[src/rtl/instr_encoder_loader_if.sv]
`default_nettype none
// ============================================================================
// Module      : instr_encoder_loader_if
// Description : Bundles the decoded-field input stream (valid/ready) and the
//               instruction-memory write port used by instr_encoder_loader.
//               master : the host/boot side. It drives the field bundle and
//                        the memory acceptance strobe.
//               slave  : the encoder/loader. It accepts bundles and issues
//                        memory writes.
//               Signals:
//                 in_valid_i/in_ready_o/in_last_i  stream handshake
//                 op_code_i, rd_i, rs1_i, rs2_i,
//                 funct3_i, fnc7_h20_i, imm_i      decoded instruction fields
//                 imem_wr_en_o/imem_addr_o/
//                 imem_data_o/imem_ready_i         memory write port
// Revision    : 1.0 - initial release
// ============================================================================
interface instr_encoder_loader_if;
    logic        in_valid_i;
    logic        in_ready_o;
    logic        in_last_i;
    logic [6:0]  op_code_i;
    logic [4:0]  rd_i;
    logic [4:0]  rs1_i;
    logic [4:0]  rs2_i;
    logic [2:0]  funct3_i;
    logic        fnc7_h20_i;
    logic [31:0] imm_i;
    logic        imem_wr_en_o;
    logic [31:0] imem_addr_o;
    logic [31:0] imem_data_o;
    logic        imem_ready_i;

    modport master (
        output in_valid_i, in_last_i, op_code_i, rd_i, rs1_i, rs2_i,
               funct3_i, fnc7_h20_i, imm_i, imem_ready_i,
        input  in_ready_o, imem_wr_en_o, imem_addr_o, imem_data_o
    );

    modport slave (
        input  in_valid_i, in_last_i, op_code_i, rd_i, rs1_i, rs2_i,
               funct3_i, fnc7_h20_i, imm_i, imem_ready_i,
        output in_ready_o, imem_wr_en_o, imem_addr_o, imem_data_o
    );
endinterface : instr_encoder_loader_if
`default_nettype wire

[src/rtl/instr_encoder_loader.sv]
`default_nettype none
// ============================================================================
// Module      : instr_encoder_loader
// Description : Packs decoded RV32I instruction fields (R/I/S/B/U/J formats)
//               into 32-bit words. Each word is written sequentially into
//               instruction memory through a single-entry write buffer with
//               backpressure. A session starts on start_i. It ends after the
//               bundle marked last, or on overflow. done_o pulses once at the
//               end of the session.
// Ports       : clk_i, rst_i (async, active-high), start_i
//               bus     - instr_encoder_loader_if.slave (stream + imem port)
//               busy_o  - high while loading or flushing
//               done_o  - one-cycle end-of-session pulse
//               count_o - words written in the current/last session
//               err_o   - sticky: [0] illegal opcode, [1] immediate range,
//                         [2] overflow
// Options     : ENC_IMM_CHK_EN - when defined, immediates are range-checked.
//               An out-of-range legal bundle is dropped and sets err_o[1].
//               When undefined, immediates are truncated to the field width.
// Revision    : 1.0 - initial release
// ============================================================================
module instr_encoder_loader #(
    parameter logic [31:0] BASE_ADDR = 32'h0000_0000,
    parameter int          DEPTH     = 1024,
    parameter int          CNT_W     = $clog2(DEPTH) + 1
) (
    input  logic                  clk_i,
    input  logic                  rst_i,
    input  logic                  start_i,
    instr_encoder_loader_if.slave bus,
    output logic                  busy_o,
    output logic                  done_o,
    output logic [CNT_W-1:0]      count_o,
    output logic [2:0]            err_o
);

    localparam logic [6:0] c_OP_R      = 7'b0110011;
    localparam logic [6:0] c_OP_IMM    = 7'b0010011;
    localparam logic [6:0] c_OP_LOAD   = 7'b0000011;
    localparam logic [6:0] c_OP_JALR   = 7'b1100111;
    localparam logic [6:0] c_OP_STORE  = 7'b0100011;
    localparam logic [6:0] c_OP_BRANCH = 7'b1100011;
    localparam logic [6:0] c_OP_LUI    = 7'b0110111;
    localparam logic [6:0] c_OP_AUIPC  = 7'b0010111;
    localparam logic [6:0] c_OP_JAL    = 7'b1101111;

    localparam logic [CNT_W-1:0] c_DEPTH_CNT = CNT_W'(DEPTH);
    localparam logic [CNT_W-1:0] c_LAST_IDX  = CNT_W'(DEPTH - 1);
    localparam logic [CNT_W-1:0] c_CNT_ONE   = CNT_W'(1);

    typedef enum logic [1:0] {
        c_IDLE  = 2'd0,
        c_LOAD  = 2'd1,
        c_FLUSH = 2'd2,
        c_DONE  = 2'd3
    } state_t;

    state_t           r_state;
    state_t           w_state_nxt;

    logic             r_wr_pend;
    logic [31:0]      r_data;
    logic [31:0]      r_addr;
    logic [CNT_W-1:0] r_count;
    logic [2:0]       r_err;

    logic [31:0]      w_word;
    logic             w_legal;
    logic             w_is_shift;
    logic             w_imm_ok;
    logic [6:0]       w_f7;
    logic             w_in_ready;
    logic             w_accept;
    logic             w_complete;
    logic [CNT_W-1:0] w_occupancy;
    logic             w_full;
    logic             w_write;
    logic             w_ovf;

    // ------------------------------------------------------------------------
    // Field packing
    // ------------------------------------------------------------------------
    assign w_f7       = {1'b0, bus.fnc7_h20_i, 5'b00000};
    assign w_is_shift = (bus.op_code_i == c_OP_IMM) &&
                        ((bus.funct3_i == 3'd1) || (bus.funct3_i == 3'd5));

    always_comb begin
        w_word  = 32'h0000_0000;
        w_legal = 1'b1;
        case (bus.op_code_i)
            c_OP_R: begin
                w_word = {w_f7, bus.rs2_i, bus.rs1_i, bus.funct3_i,
                          bus.rd_i, bus.op_code_i};
            end
            c_OP_IMM, c_OP_LOAD, c_OP_JALR: begin
                if (w_is_shift) begin
                    // Shift-immediates carry shamt plus the SRAI select bit.
                    w_word = {w_f7, bus.imm_i[4:0], bus.rs1_i, bus.funct3_i,
                              bus.rd_i, bus.op_code_i};
                end else begin
                    w_word = {bus.imm_i[11:0], bus.rs1_i,
                              (bus.op_code_i == c_OP_JALR) ? 3'b000 : bus.funct3_i,
                              bus.rd_i, bus.op_code_i};
                end
            end
            c_OP_STORE: begin
                w_word = {bus.imm_i[11:5], bus.rs2_i, bus.rs1_i, bus.funct3_i,
                          bus.imm_i[4:0], bus.op_code_i};
            end
            c_OP_BRANCH: begin
                w_word = {bus.imm_i[12], bus.imm_i[10:5], bus.rs2_i, bus.rs1_i,
                          bus.funct3_i, bus.imm_i[4:1], bus.imm_i[11],
                          bus.op_code_i};
            end
            c_OP_LUI, c_OP_AUIPC: begin
                w_word = {bus.imm_i[31:12], bus.rd_i, bus.op_code_i};
            end
            c_OP_JAL: begin
                w_word = {bus.imm_i[20], bus.imm_i[10:1], bus.imm_i[11],
                          bus.imm_i[19:12], bus.rd_i, bus.op_code_i};
            end
            default: begin
                w_legal = 1'b0;
            end
        endcase
    end

    // ------------------------------------------------------------------------
    // Immediate range check
    // ------------------------------------------------------------------------
`ifdef ENC_IMM_CHK_EN
    logic w_fits12;
    logic w_fits13;
    logic w_fits21;

    // A value fits a signed N-bit field when all bits above N-1 match bit N-1.
    assign w_fits12 = (&bus.imm_i[31:11]) || !(|bus.imm_i[31:11]);
    assign w_fits13 = (&bus.imm_i[31:12]) || !(|bus.imm_i[31:12]);
    assign w_fits21 = (&bus.imm_i[31:20]) || !(|bus.imm_i[31:20]);

    always_comb begin
        w_imm_ok = 1'b1;
        case (bus.op_code_i)
            c_OP_IMM:                          w_imm_ok = w_is_shift ? (bus.imm_i[31:5] == 27'd0)
                                                                     : w_fits12;
            c_OP_LOAD, c_OP_JALR, c_OP_STORE: w_imm_ok = w_fits12;
            c_OP_BRANCH:                       w_imm_ok = w_fits13 && !bus.imm_i[0];
            c_OP_LUI, c_OP_AUIPC:              w_imm_ok = (bus.imm_i[11:0] == 12'd0);
            c_OP_JAL:                          w_imm_ok = w_fits21 && !bus.imm_i[0];
            default:                           w_imm_ok = 1'b1;
        endcase
    end
`else
    assign w_imm_ok = 1'b1;
`endif

    // ------------------------------------------------------------------------
    // Handshake and write-buffer control
    // ------------------------------------------------------------------------
    // A new bundle may enter while the buffered write retires this same cycle.
    assign w_in_ready  = (r_state == c_LOAD) && (!r_wr_pend || bus.imem_ready_i);
    assign w_accept    = bus.in_valid_i && w_in_ready;
    assign w_complete  = r_wr_pend && bus.imem_ready_i;

    // Words already written plus the one still buffered.
    assign w_occupancy = r_count + CNT_W'(r_wr_pend);
    assign w_full      = (w_occupancy == c_DEPTH_CNT);
    assign w_write     = w_accept && w_legal && w_imm_ok && !w_full;
    assign w_ovf       = w_accept && w_legal && w_imm_ok && w_full;

    // ------------------------------------------------------------------------
    // Session FSM
    // ------------------------------------------------------------------------
    always_ff @(posedge clk_i or posedge rst_i) begin
        if (rst_i) begin
            r_state <= c_IDLE;
        end else begin
            r_state <= w_state_nxt;
        end
    end

    always_comb begin
        w_state_nxt = r_state;
        busy_o      = 1'b0;
        done_o      = 1'b0;
        case (r_state)
            c_IDLE: begin
                if (start_i) begin
                    w_state_nxt = c_LOAD;
                end
            end
            c_LOAD: begin
                busy_o = 1'b1;
                if (w_accept && (bus.in_last_i || w_ovf)) begin
                    w_state_nxt = c_FLUSH;
                end
            end
            c_FLUSH: begin
                busy_o = 1'b1;
                if (!r_wr_pend) begin
                    w_state_nxt = c_DONE;
                end
            end
            c_DONE: begin
                done_o      = 1'b1;
                w_state_nxt = c_IDLE;
            end
            default: begin
                w_state_nxt = c_IDLE;
            end
        endcase
    end

    // ------------------------------------------------------------------------
    // Datapath: write buffer, address, count, sticky errors
    // ------------------------------------------------------------------------
    always_ff @(posedge clk_i or posedge rst_i) begin
        if (rst_i) begin
            r_wr_pend <= 1'b0;
            r_data    <= 32'h0000_0000;
            r_addr    <= BASE_ADDR;
            r_count   <= '0;
            r_err     <= 3'b000;
        end else if ((r_state == c_IDLE) && start_i) begin
            r_count <= '0;
            r_err   <= 3'b000;
            r_addr  <= BASE_ADDR;
        end else begin
            if (w_complete) begin
                r_count <= r_count + c_CNT_ONE;
                // The address stops at the last slot, so it never points
                // beyond the window even after a full session.
                if (r_count != c_LAST_IDX) begin
                    r_addr <= r_addr + 32'd4;
                end
            end

            if (w_write) begin
                r_wr_pend <= 1'b1;
                r_data    <= w_word;
            end else if (w_complete) begin
                r_wr_pend <= 1'b0;
            end

            if (w_accept && !w_legal) begin
                r_err[0] <= 1'b1;
            end
            if (w_accept && w_legal && !w_imm_ok) begin
                r_err[1] <= 1'b1;
            end
            if (w_ovf) begin
                r_err[2] <= 1'b1;
            end
        end
    end

    assign bus.in_ready_o   = w_in_ready;
    assign bus.imem_wr_en_o = r_wr_pend;
    assign bus.imem_addr_o  = r_addr;
    assign bus.imem_data_o  = r_data;
    assign count_o          = r_count;
    assign err_o            = r_err;

endmodule : instr_encoder_loader
`default_nettype wire

[src/flat_wrapper.sv]
// flat-port wrapper written by rule: the top's interface ports become plain ports
module instr_encoder_loader_flat 
#(
    parameter logic [31:0] BASE_ADDR = 32'h0000_0000,
    parameter int          DEPTH     = 1024,
    parameter int          CNT_W     = $clog2(DEPTH) + 1
)
  (clk_i, rst_i, start_i, busy_o, done_o, count_o, err_o, bus_in_valid_i, bus_in_last_i, bus_op_code_i, bus_rd_i, bus_rs1_i, bus_rs2_i, bus_funct3_i, bus_fnc7_h20_i, bus_imm_i, bus_imem_ready_i, bus_in_ready_o, bus_imem_wr_en_o, bus_imem_addr_o, bus_imem_data_o);
  instr_encoder_loader_if bus_i ();
  input  logic clk_i;
  input  logic rst_i;
  input  logic start_i;
  output logic busy_o;
  output logic done_o;
  output logic [CNT_W-1:0] count_o;
  output logic [2:0] err_o;
  input wire logic [$bits(bus_i.in_valid_i)-1:0] bus_in_valid_i;
  input wire logic [$bits(bus_i.in_last_i)-1:0] bus_in_last_i;
  input wire logic [$bits(bus_i.op_code_i)-1:0] bus_op_code_i;
  input wire logic [$bits(bus_i.rd_i)-1:0] bus_rd_i;
  input wire logic [$bits(bus_i.rs1_i)-1:0] bus_rs1_i;
  input wire logic [$bits(bus_i.rs2_i)-1:0] bus_rs2_i;
  input wire logic [$bits(bus_i.funct3_i)-1:0] bus_funct3_i;
  input wire logic [$bits(bus_i.fnc7_h20_i)-1:0] bus_fnc7_h20_i;
  input wire logic [$bits(bus_i.imm_i)-1:0] bus_imm_i;
  input wire logic [$bits(bus_i.imem_ready_i)-1:0] bus_imem_ready_i;
  output wire logic [$bits(bus_i.in_ready_o)-1:0] bus_in_ready_o;
  output wire logic [$bits(bus_i.imem_wr_en_o)-1:0] bus_imem_wr_en_o;
  output wire logic [$bits(bus_i.imem_addr_o)-1:0] bus_imem_addr_o;
  output wire logic [$bits(bus_i.imem_data_o)-1:0] bus_imem_data_o;
  assign bus_i.in_valid_i = bus_in_valid_i;
  assign bus_i.in_last_i = bus_in_last_i;
  assign bus_i.op_code_i = bus_op_code_i;
  assign bus_i.rd_i = bus_rd_i;
  assign bus_i.rs1_i = bus_rs1_i;
  assign bus_i.rs2_i = bus_rs2_i;
  assign bus_i.funct3_i = bus_funct3_i;
  assign bus_i.fnc7_h20_i = bus_fnc7_h20_i;
  assign bus_i.imm_i = bus_imm_i;
  assign bus_i.imem_ready_i = bus_imem_ready_i;
  assign bus_in_ready_o = bus_i.in_ready_o;
  assign bus_imem_wr_en_o = bus_i.imem_wr_en_o;
  assign bus_imem_addr_o = bus_i.imem_addr_o;
  assign bus_imem_data_o = bus_i.imem_data_o;
  instr_encoder_loader #(.BASE_ADDR(BASE_ADDR), .DEPTH(DEPTH), .CNT_W(CNT_W)) u_core (.clk_i(clk_i), .rst_i(rst_i), .start_i(start_i), .bus(bus_i), .busy_o(busy_o), .done_o(done_o), .count_o(count_o), .err_o(err_o));
endmodule
[config.mk]
export PLATFORM = ihp-sg13g2
export DESIGN_NAME = instr_encoder_loader_flat
export DESIGN_NICKNAME = d
export VERILOG_FILES = /design/src/rtl/instr_encoder_loader_if.sv /design/src/rtl/instr_encoder_loader.sv /design/src/flat_wrapper.sv
export SDC_FILE = /design/constraint.sdc
export NUM_CORES = 1
export LEC_CHECK = 0
export BUFFER_PORTS_ARGS = -buffer_cell sg13g2_buf_2
export CAP_MARGIN = 20
export CORE_ASPECT_RATIO = 1.4
export CORE_UTILIZATION = 57
export DETAILED_ROUTE_END_ITERATION = 10
export PLACE_DENSITY = 0.89
export SLEW_MARGIN = 0
export SYNTH_ARGS = -nofsm -noshare
export SYNTH_HDL_FRONTEND = slang
export SYNTH_SLANG_ARGS = --single-unit
export TNS_END_PERCENT = 1
[constraint.sdc]
create_clock -name clk_i -period 4 [get_ports clk_i]
set_input_delay 0 -clock clk_i [delete_from_list [all_inputs] [get_ports clk_i]]
set_output_delay 0 -clock clk_i [all_outputs]
set_load 0.1 [all_outputs]
==> flow_metrics.py, run 1 <==
metrics = {
    "drt": {
        "vias_per_cell": 6.54,
        "wl_um": 20100,
        "dr_wl_metal3_um": 7670,
        "wire_per_inst_um": 28.8,
        "route.vias.total": 4568,
        "dr_wl_metal4_um": 1390,
        "antenna_left": 0,
        "drc": 0,
        "first_pass_iters": 4,
        "metal2_length_um": 11000,
        "drtIter0Drc": 486,
    },
    "global_routing": {
        "grt_pass1_wl_um": 30800,
        "grt_pass1_vias": 4413,
        "grt-ovfl-total": 0,
        "antenna_found_initial": 0,
        "grt_max_degree": 17,
        "grt_use_total": 0.114,
    },
    "job": {
        "drv_cap": 0,
    },
    "timing": {
        "finalSetupTns_ns": 0,
        "setup_viol": 0,
        "hold_viol": 0,
        "timing.final.crit_period_ns": 1.97,
        "drv_fanout": 1,
        "worst_pin_slew_ns": 0.465,
        "rsz0062_at_grt": "false",
        "max_clock_freq_mhz": 506,
        "final_max_slew_viol_count": 0,
        "period_share": 0.494,
        "hold_slack_ns": 0.0156,
        "slew_headroom": 0.815,
        "final.setup_skew_ns": 0.00607,
    },
    "status": {
        "violations": "fanout limit",
        "status": "finished, violations left",
    },
    "critical_path": {
        "start_kind": "flip-flop",
        "critPathKind": "flip-flop to flip-flop",
        "crit_fanout": 8,
        "cpMaxStageDelayCell": "nand4_1",
        "endpoint_kind": "flip-flop",
        "crit_path_frequent_cell": "buf_1",
        "slowest_delay_ns": 0.33,
        "required_ns": 4.17,
        "worstPathCellList": "nand3_1 -> o21ai_1 -> nand4_1 -> a21oi_2 -> buf_1 -> buf_1 -> mux2_2",
        "worst_ep_arrival_time_ns": 2.15,
    },
    "min_path": {
        "worstHoldPathType": "input port to flip-flop",
    },
    "cts": {
        "cts_root_buf": "buf_8",
        "numCtsBuffers": 17,
        "cts.sinks": 77,
        "post-cts-setup-buffer-count": 0,
        "clockBufferDepth": 2,
        "clkTransAtPathRegs_ns": 0.03,
        "hold_buffers": 34,
        "htree_levels": 4,
        "cts_tree": "done",
        "clk_latency_ns": 0.29,
        "cts-resized-gates": 0,
    },
    "placed_design": {
        "dp_hpwl_um": 14900,
        "numPortBuffers": 142,
        "gp_congestion": 0.605,
        "place_inst": 642,
    },
    "synthesis": {
        "yosysSeqAreaShare": 0.462,
        "synth_cells": 498,
        "ys_warn_count": 1,
        "syn_area_sq_um": 8170,
        "synth.avg_cell_area_sq_um": 16.4,
        "ys_ff_latch": 77,
        "synth.distinct_cells": 36,
    },
    "finish": {
        "nets": 761,
        "layout_commonest_cell": "buf_2",
        "drive_gt1_frac": 0.248,
        "final_cells": 698,
        "fill_cells": 561,
        "layout_common_cells": "buf_2 (142), dfrbpq_1 (77), buf_1 (42)",
        "n_antenna_cell": 0,
        "area_delta_synth_final_pct": 30.0,
    },
    "pwr": {
        "vdd_drop_max_mv": 4.67,
        "p_leak_nw": 310,
        "power.density_cell_area_nw_per_um2": 268,
    },
    "floorplan": {
        "core_area_sq_um": 14100,
        "std_cell_rows": 37,
        "die_h_um": 177,
        "initial_utilization": 0.580,
        "fp.dieW_um": 136,
        "ios": 146,
        "n_tap_cell": 0,
        "die_area_sq_um": 24100,
    },
}
==> cell type report <==
| class | instances | area [sq um] | area share |
|---|---|---|---|
| clock inverter | 3 | 16.3 | 0.00154 |
| tie | 3 | 21.8 | 0.00205 |
| timing repair buffer | 220 | 2180 | 0.205 |
| sequential | 77 | 3770 | 0.355 |
| inverter | 34 | 185 | 0.0174 |
| clock buffer | 17 | 749 | 0.0705 |
| multi-input combinational | 344 | 3700 | 0.348 |
==> cells in the mapped netlist, drive strengths merged <==
cell type | instances | area [sq um]
xor2 | 13 | 189
inv | 34 | 185
mux2 | 18 | 337
nor4 | 9 | 109
nand2 | 26 | 192
nor2 | 40 | 290
nand4 | 17 | 185
tielo | 1 | 7.26
or3 | 8 | 102
a21oi | 20 | 187
a21o | 5 | 63.5
nor3 | 14 | 163
xnor2 | 10 | 145
nand3 | 28 | 254
and3 | 2 | 25.4
a22oi | 21 | 228
or4 | 6 | 87.1
buf | 42 | 508
and2 | 12 | 109
or2 | 5 | 45.4
dfrbpq | 77 | 3770
nand3b | 17 | 216
nor2b | 7 | 63.5
and4 | 4 | 58.1
nand2b | 10 | 90.7
o21ai | 36 | 327
a221oi | 16 | 232
==> final timing paths <==
| check | cells past startpoint | start | endpoint | slack [ns] |
|---|---|---|---|---|
| max in group asynchronous | 8 | rst_i | u_core.bus.imem_data_o[7]$_DFFE_PP0P_ | 2.51 |
| max | 7 | u_core.count_o[4]$_DFFE_PP0P_ | u_core.bus.imem_data_o[30]$_DFFE_PP0P_ | 2.03 |
| min in group asynchronous | 3 | rst_i | u_core.bus.imem_addr_o[31]$_DFFE_PP0P_ | 0.36 |
| min reg2reg | 2 | u_core.bus.imem_data_o[14]$_DFFE_PP0P_ | u_core.bus.imem_data_o[14]$_DFFE_PP0P_ | 0.30 |
| max reg2reg | 7 | u_core.count_o[4]$_DFFE_PP0P_ | u_core.bus.imem_data_o[30]$_DFFE_PP0P_ | 2.03 |
| min | 4 | bus_imm_i[9] | u_core.bus.imem_data_o[29]$_DFFE_PP0P_ | 0.02 |
==> state kept, by name, summed over array words and instances, names as in the netlist <==
name / cells
u_core.r_state: 2
u_core.bus.imem_wr_en_o: 1
u_core.err_o: 2
u_core.count_o: 11
u_core.bus.imem_addr_o: 30
u_core.bus.imem_data_o: 31
==> cells by family after synthesis <==
logic type      synth area share
compound gates             0.127
xor+xnor                  0.0409
buf+inv                   0.0848
flops                      0.462
mux                       0.0413
other cells             0.000888
simple gates               0.244
==> stage by stage <==
step,util,area (sq um),total power [mW],worst slack (ns)
final,0.754,10600,2.85,2.03
after CTS,0.751,10600,2.85,2.06
after detailed placement,0.658,9270,1.98,2.11
after floorplan,-,8190,1.83,2.32
after global placement,0.658,9270,1.97,2.22
after global routing,0.754,10600,2.93,1.89
==> power breakdown <==
part           switching [mW]  internal, mW  total (mW)
clock                   0.250         0.600       0.850
combinational           0.589         0.168       0.757
sequential             0.0513          1.19        1.24
total                   0.890          1.96        2.85
==> per-layer routing <==
layer	track usage	share of wire
Metal3	0.150	0.38
Metal4	0.0123	0.069
Metal2	0.312	0.55
Metal5	0	0.00025
==> critical path, delay by kind of cell, from the launching register on <==
family	cells	cell delay, ns
flip-flops	1	0.24
AO/OA/AOI/OAI	2	0.31
multiplexers	1	0.23
AND/OR/NAND/NOR	2	0.59
buffers and inverters	2	0.47
(Power assumes the default switching activity.)
==> run 2, diff against run 1 <==
--- a/config.mk
+++ b/config.mk
@@ -8,9 +8,9 @@
 export BUFFER_PORTS_ARGS = -buffer_cell sg13g2_buf_2
 export CAP_MARGIN = 20
 export CORE_ASPECT_RATIO = 1.4
-export CORE_UTILIZATION = 57
+export CORE_UTILIZATION = 48
 export DETAILED_ROUTE_END_ITERATION = 10
-export PLACE_DENSITY = 0.89
+export PLACE_DENSITY = 0.8
 export SLEW_MARGIN = 0
 export SYNTH_ARGS = -nofsm -noshare
 export SYNTH_HDL_FRONTEND = slang
==> constraint.sdc (replaced) <==
create_clock -name clk_i -period 1.8 [get_ports clk_i]
set_input_delay 0 -clock clk_i [delete_from_list [all_inputs] [get_ports clk_i]]
set_output_delay 0 -clock clk_i [all_outputs]
set_load 0.1 [all_outputs]
==> run 2 against run 1 <==
The flow still finishes with violations (fanout limit); hold slack got worse by 0.0040 ns; sequential power grew 120%; fmax grew 17%; register-to-register slack worse by 1.9 ns; final area is 1.3% higher; largest cell class unchanged; clock skew down 0.0021 ns; final cell count increased by 1.4%; wire length shrank 2.6%; critical endpoint is now u_core.bus.imem_data_o[23]$_DFFE_PP0P_; utilization shrank 11 points.
==> flow_metrics.py, run 2 (synthesized netlist as in run 1, its figures left out) <==
metrics = {
    "status": {
        "status": "finished, violations left",
        "violations": "fanout limit",
    },
    "timing": {
        "final_max_slew_viol_count": 0,
        "timing.final.crit_period_ns": 1.69,
        "setup_viol": 0,
        "period_share": 0.938,
        "drv_fanout": 1,
        "slew_headroom": 0.827,
        "worst_slack_ns": 0.112,
        "final.setup_skew_ns": 0.00399,
        "max_clock_freq_mhz": 593,
        "worst_pin_slew_ns": 0.433,
        "hold_viol": 0,
    },
    "pwr": {
        "seqPwrFrac": 0.436,
        "switchingPower_mw": 1.98,
        "p_int_mw": 4.36,
        "switching_share": 0.312,
        "power.density_cell_area_nw_per_um2": 589,
        "clockPowerShare": 0.297,
        "pwr-share-comb": 0.266,
        "p_leak_nw": 450,
        "power.total_mw": 6.34,
        "vdd_drop_max_mv": 15.9,
    },
    "global_routing": {
        "grt_use_total": 0.0961,
        "antenna_found_initial": 0,
        "grt.metal3_usage": 0.135,
        "grt.busiest_layer": "Metal2",
        "grt_max_degree": 17,
        "grt-ovfl-total": 0,
        "grt_pass1_wl_um": 29900,
        "use_metal2": 0.264,
        "grt_pass1_vias": 4389,
        "grtUsagemetal4": 0.00302,
    },
    "finish": {
        "layout_commonest_cell": "buf_2",
        "fill_cells": 799,
        "drive_gt1_frac": 0.251,
        "layout_common_cells": "buf_2 (144), dfrbpq_1 (77), buf_1 (43)",
        "area_delta_synth_final_pct": 31.7,
        "multi_input_area_sq_um": 3700,
        "largest_reg_flops": 31,
        "n_antenna_cell": 0,
        "nets": 771,
        "ff_latch_area_sq_um": 3770,
    },
    "critical_path": {
        "cpMaxStageDelayCell": "a221oi_1",
        "endpoint_kind": "flip-flop",
        "path_buf_inv": 1,
        "path_delay_family": "compound AO/OA/AOI/OAI gates",
        "crit_fanout": 6,
        "slowest_delay_ns": 0.35,
        "worstPathCellList": "nand3_1 -> or2_1 -> a221oi_1 -> a21oi_2 -> buf_1 -> mux2_1",
        "required_ns": 1.97,
        "critPathKind": "flip-flop to flip-flop",
        "start_kind": "flip-flop",
        "worst_ep_arrival_time_ns": 1.86,
    },
    "placed_design": {
        "pre_cts_slack_ns": 0.110,
        "dp_hpwl_um": 14900,
        "gp_congestion": 0.582,
        "numPortBuffers": 142,
    },
    "floorplan": {
        "fp.dieW_um": 145,
        "std_cell_rows": 40,
        "ios": 146,
        "core_area_sq_um": 16600,
        "n_tap_cell": 0,
        "initial_utilization": 0.492,
        "die_area_sq_um": 27500,
        "die_h_um": 189,
    },
    "drt": {
        "wl_um": 19600,
        "antenna_left": 0,
        "drtIter0Drc": 361,
        "metal2_length_um": 10500,
        "drc": 0,
        "vias_per_cell": 6.32,
        "dr_wl_metal3_um": 8120,
        "wire_per_inst_um": 27.6,
        "dr_wl_metal4_um": 977,
        "first_pass_iters": 4,
        "route.vias.total": 4478,
    },
    "cts": {
        "cts_root_buf": "buf_8",
        "clk_latency_ns": 0.29,
        "numCtsBuffers": 17,
        "clockBufferDepth": 2,
        "htree_levels": 4,
        "clkTransAtPathRegs_ns": 0.03,
        "cts_tree": "done",
        "cts.sinks": 77,
    },
    "min_path": {
        "worstHoldPathType": "input port to flip-flop",
    },
    "job": {
        "drv_cap": 0,
    },
}
-- run 2: power by group through the flow --
stage | Clock (mW) | Combinational [mW] | Sequential, mW
floorplan | 0 | 0.546 | 3.51
global placement | 0 | 1.61 | 2.78
detailed placement | 0 | 1.63 | 2.79
CTS | 1.91 | 1.68 | 2.77
global route | 1.98 | 1.76 | 2.79
finish | 1.89 | 1.69 | 2.77
-- run 2: final timing paths --
kind | startpoint | end | slack (ns) | depth (start not counted)
min in group asynchronous | rst_i | u_core.bus.imem_data_o[26]$_DFFE_PP0P_ | 0.10 | 2
worst max-delay path | u_core.count_o[4]$_DFFE_PP0P_ | u_core.bus.imem_data_o[23]$_DFFE_PP0P_ | 0.11 | 6
worst max register to register | u_core.count_o[4]$_DFFE_PP0P_ | u_core.bus.imem_data_o[23]$_DFFE_PP0P_ | 0.11 | 6
worst min-delay path | bus_imem_ready_i | u_core.bus.imem_wr_en_o$_DFFE_PP0P_ | 0.01 | 4
max in group asynchronous | rst_i | u_core.bus.imem_addr_o[31]$_DFFE_PP0P_ | 1.25 | 4
worst min register to register | u_core.bus.imem_data_o[14]$_DFFE_PP0P_ | u_core.bus.imem_data_o[14]$_DFFE_PP0P_ | 0.30 | 2
-- run 2: repair_timing --
item | 4_1_cts | 5_1_grt
hold buffers | 40 | 0
setup endpoints to repair | 0 | 15
hold endpoints to repair | 26 | 0
resized for setup | 0 | 1
setup buffers | 0 | 3
-- run 2: stage by stage --
| stage | cell area [sq um] | cells | setup TNS, ns | hold slack, ns | utilization |
|---|---|---|---|---|---|
| final | 10800 | 708 | 0 | 0.0116 | 0.647 |
| after global placement | 9310 | 645 | 0 | 0.239 | 0.560 |
| after CTS | 10700 | 705 | 0 | 0.00211 | 0.646 |
| after detailed placement | 9310 | 645 | 0 | 0.243 | 0.560 |
| after global routing | 10800 | 708 | -0.00871 | 0.0106 | 0.647 |
| after floorplan | 8190 | 500 | 0 | 0.134 | - |
-- run 2: worst reg2reg max path, stage by stage (launching register included) --
cell	delay, ns
dfrbpq_1	0.24
nand3_1	0.26
or2_1	0.17
a221oi_1	0.35
a21oi_2	0.21
buf_1	0.18
mux2_1	0.16
-- run 2: cell type report --
class | instances | share of cell area
Inverter | 34 | 0.0172
Multi-Input combinational cell | 344 | 0.344
Timing Repair Buffer | 230 | 0.215
Clock inverter | 3 | 0.00152
Clock buffer | 17 | 0.0696
Tie cell | 3 | 0.00202
Sequential cell | 77 | 0.351
-- run 2: layer usage --
metal,vias to the layer above,share of wire
Metal5,-,0
Metal4,0,0.050
Metal3,162,0.42
Metal2,2081,0.53
Metal1,2235,-
==> run 3, diff against run 2 <==
--- a/config.mk
+++ b/config.mk
@@ -10,6 +10,7 @@
 export CORE_ASPECT_RATIO = 1.4
 export CORE_UTILIZATION = 48
 export DETAILED_ROUTE_END_ITERATION = 10
+export MAX_ROUTING_LAYER = Metal4
 export PLACE_DENSITY = 0.8
 export SLEW_MARGIN = 0
 export SYNTH_ARGS = -nofsm -noshare
==> run 3 against run 2 <==
The flow still finishes with violations (fanout limit); flip-flop and latch count unchanged; final area is essentially flat; fmax grew 2.2%; clock power about the same; combinational power barely moved; utilization barely moved; sequential power about the same; sequential share of layout area about the same; count of clock-buffer cells in the layout is the same; clock skew increased by 0.0016 ns.
==> flow_metrics.py, run 3 (synthesized netlist as in run 1, its figures left out) <==
metrics = {
    "timing": {
        "rsz0062_at_grt": "false",
        "period_share": 0.918,
        "setup_viol": 0,
        "timing.final.crit_period_ns": 1.65,
        "worst_slack_ns": 0.148,
        "drv_fanout": 1,
        "final_max_slew_viol_count": 0,
        "hold_viol": 0,
        "final.setup_skew_ns": 0.00561,
        "finalSetupTns_ns": 0,
        "slew_headroom": 0.832,
        "max_clock_freq_mhz": 605,
        "worst_pin_slew_ns": 0.421,
    },
    "cts": {
        "cts.sinks": 77,
        "htree_levels": 4,
        "cts_tree": "done",
        "cts_root_buf": "buf_8",
        "clkTransAtPathRegs_ns": 0.03,
        "clockBufferDepth": 2,
        "clk_latency_ns": 0.30,
        "numCtsBuffers": 17,
    },
    "drt": {
        "drtIter0Drc": 408,
        "drc": 0,
        "wire_per_inst_um": 27.7,
        "vias_per_cell": 6.35,
        "antenna_left": 0,
        "wl_um": 19600,
        "route.vias.total": 4495,
        "first_pass_iters": 5,
    },
    "global_routing": {
        "grt_pass1_vias": 4424,
        "grt-ovfl-total": 0,
        "antenna_found_initial": 0,
        "grt_use_total": 0.134,
        "grt_pass1_wl_um": 29900,
        "grt_max_degree": 17,
    },
    "finish": {
        "multi_input_area_sq_um": 3710,
        "largest_reg_flops": 31,
        "ff_latch_area_sq_um": 3770,
        "nets": 771,
        "area_delta_synth_final_pct": 31.7,
        "layout_commonest_cell": "buf_2",
        "n_antenna_cell": 0,
        "drive_gt1_frac": 0.253,
        "layout_common_cells": "buf_2 (144), dfrbpq_1 (77), buf_1 (43)",
        "fill_cells": 799,
        "postLayoutCoreUtil": 0.648,
    },
    "critical_path": {
        "critPathKind": "flip-flop to flip-flop",
        "worstPathCellList": "nand2b_2 -> nor3_2 -> o21ai_1 -> buf_1 -> a221oi_1 -> dlygate4sd3_1 -> a22oi_1",
        "required_ns": 1.97,
        "r2r_start": "u_core.r_state[1]$_DFFE_PP0P_",
        "crit_fanout": 8,
        "endpoint_kind": "flip-flop",
        "cpMaxStageDelayCell": "dlygate4sd3_1",
        "start_kind": "flip-flop",
        "slowest_delay_ns": 0.42,
        "worst_ep_arrival_time_ns": 1.82,
        "startpoint": "u_core.r_state[1]$_DFFE_PP0P_",
    },
    "placed_design": {
        "numPortBuffers": 142,
        "gp_congestion": 0.734,
        "pre_cts_slack_ns": 0.110,
        "dp_hpwl_um": 14900,
    },
    "floorplan": {
        "initial_utilization": 0.492,
        "std_cell_rows": 40,
        "die_area_sq_um": 27500,
        "ios": 146,
        "fp.dieW_um": 145,
        "core_area_sq_um": 16600,
        "n_tap_cell": 0,
        "die_h_um": 189,
    },
    "pwr": {
        "power.density_cell_area_nw_per_um2": 589,
        "vdd_drop_max_mv": 15.9,
        "p_leak_nw": 450,
    },
    "status": {
        "status": "finished, violations left",
        "violations": "fanout limit",
    },
    "min_path": {
        "worstHoldPathType": "input port to flip-flop",
        "min_from": "bus_imm_i[2]",
    },
    "job": {
        "drv_cap": 0,
    },
}
[run 3: path summary, 6_finish.rpt]
check / to / slack (ns) / cells after the start
min in group asynchronous: u_core.bus.imem_data_o[26]$_DFFE_PP0P_ / 0.09 / 2
setup / recovery: u_core.bus.imem_data_o[16]$_DFFE_PP0P_ / 0.15 / 7
hold / removal: u_core.bus.imem_data_o[9]$_DFFE_PP0P_ / 0.01 / 3
max in group asynchronous: u_core.bus.imem_addr_o[31]$_DFFE_PP0P_ / 1.25 / 4
setup reg to reg: u_core.bus.imem_data_o[16]$_DFFE_PP0P_ / 0.15 / 7
hold reg to reg: u_core.bus.imem_data_o[14]$_DFFE_PP0P_ / 0.30 / 2
[run 3: final cells by class]
cell class	count	share of cell area
Timing Repair Buffer	230	0.215
Clock buffer	17	0.0696
Sequential cell	77	0.350
Multi-Input combinational cell	344	0.344
Tie cell	3	0.00202
Clock inverter	3	0.00152
Inverter	34	0.0172
[run 3: repair_timing]
item,4_1_cts,5_1_grt
gates resized for setup,0,1
hold endpoints to repair,26,0
endpoints found under the setup margin,0,18
setup buffers,0,3
hold buffers,40,0
[run 3: per-stage QoR]
stage / cell area (sq um) / instances / hold slack (ns) / power [mW]
after CTS: 10700 / 705 / 0.00211 / 6.36
after global routing: 10800 / 708 / 0.00947 / 6.54
after global placement: 9310 / 645 / 0.239 / 4.39
final: 10800 / 708 / 0.0108 / 6.34
after floorplan: 8190 / 500 / 0.134 / 4.06
after detailed placement: 9310 / 645 / 0.243 / 4.42
[run 3: critical path, delay by kind of cell (launching register included)]
| kind | cells | cell delay, ns |
|---|---|---|
| AOI/OAI and AO/OA | 3 | 0.37 |
| buffers and inverters | 2 | 0.61 |
| DFF | 1 | 0.21 |
| and+or+nand+nor | 2 | 0.34 |
[run 3: power breakdown]
group	switching (mW)	internal [mW]	total, mW
sequential	0.122	2.64	2.77
clock	0.551	1.33	1.88
combinational	1.30	0.390	1.69
total	1.97	4.37	6.34
[run 3: metal layers]
layer   global-route usage  vias to the layer above  routed length (um)
Metal5                   -                        -                   0
Metal4             0.00302                        0                 929
Metal1                   -                     2239                   -
Metal2               0.262                     2091               10500
Metal3               0.136                      165                8170
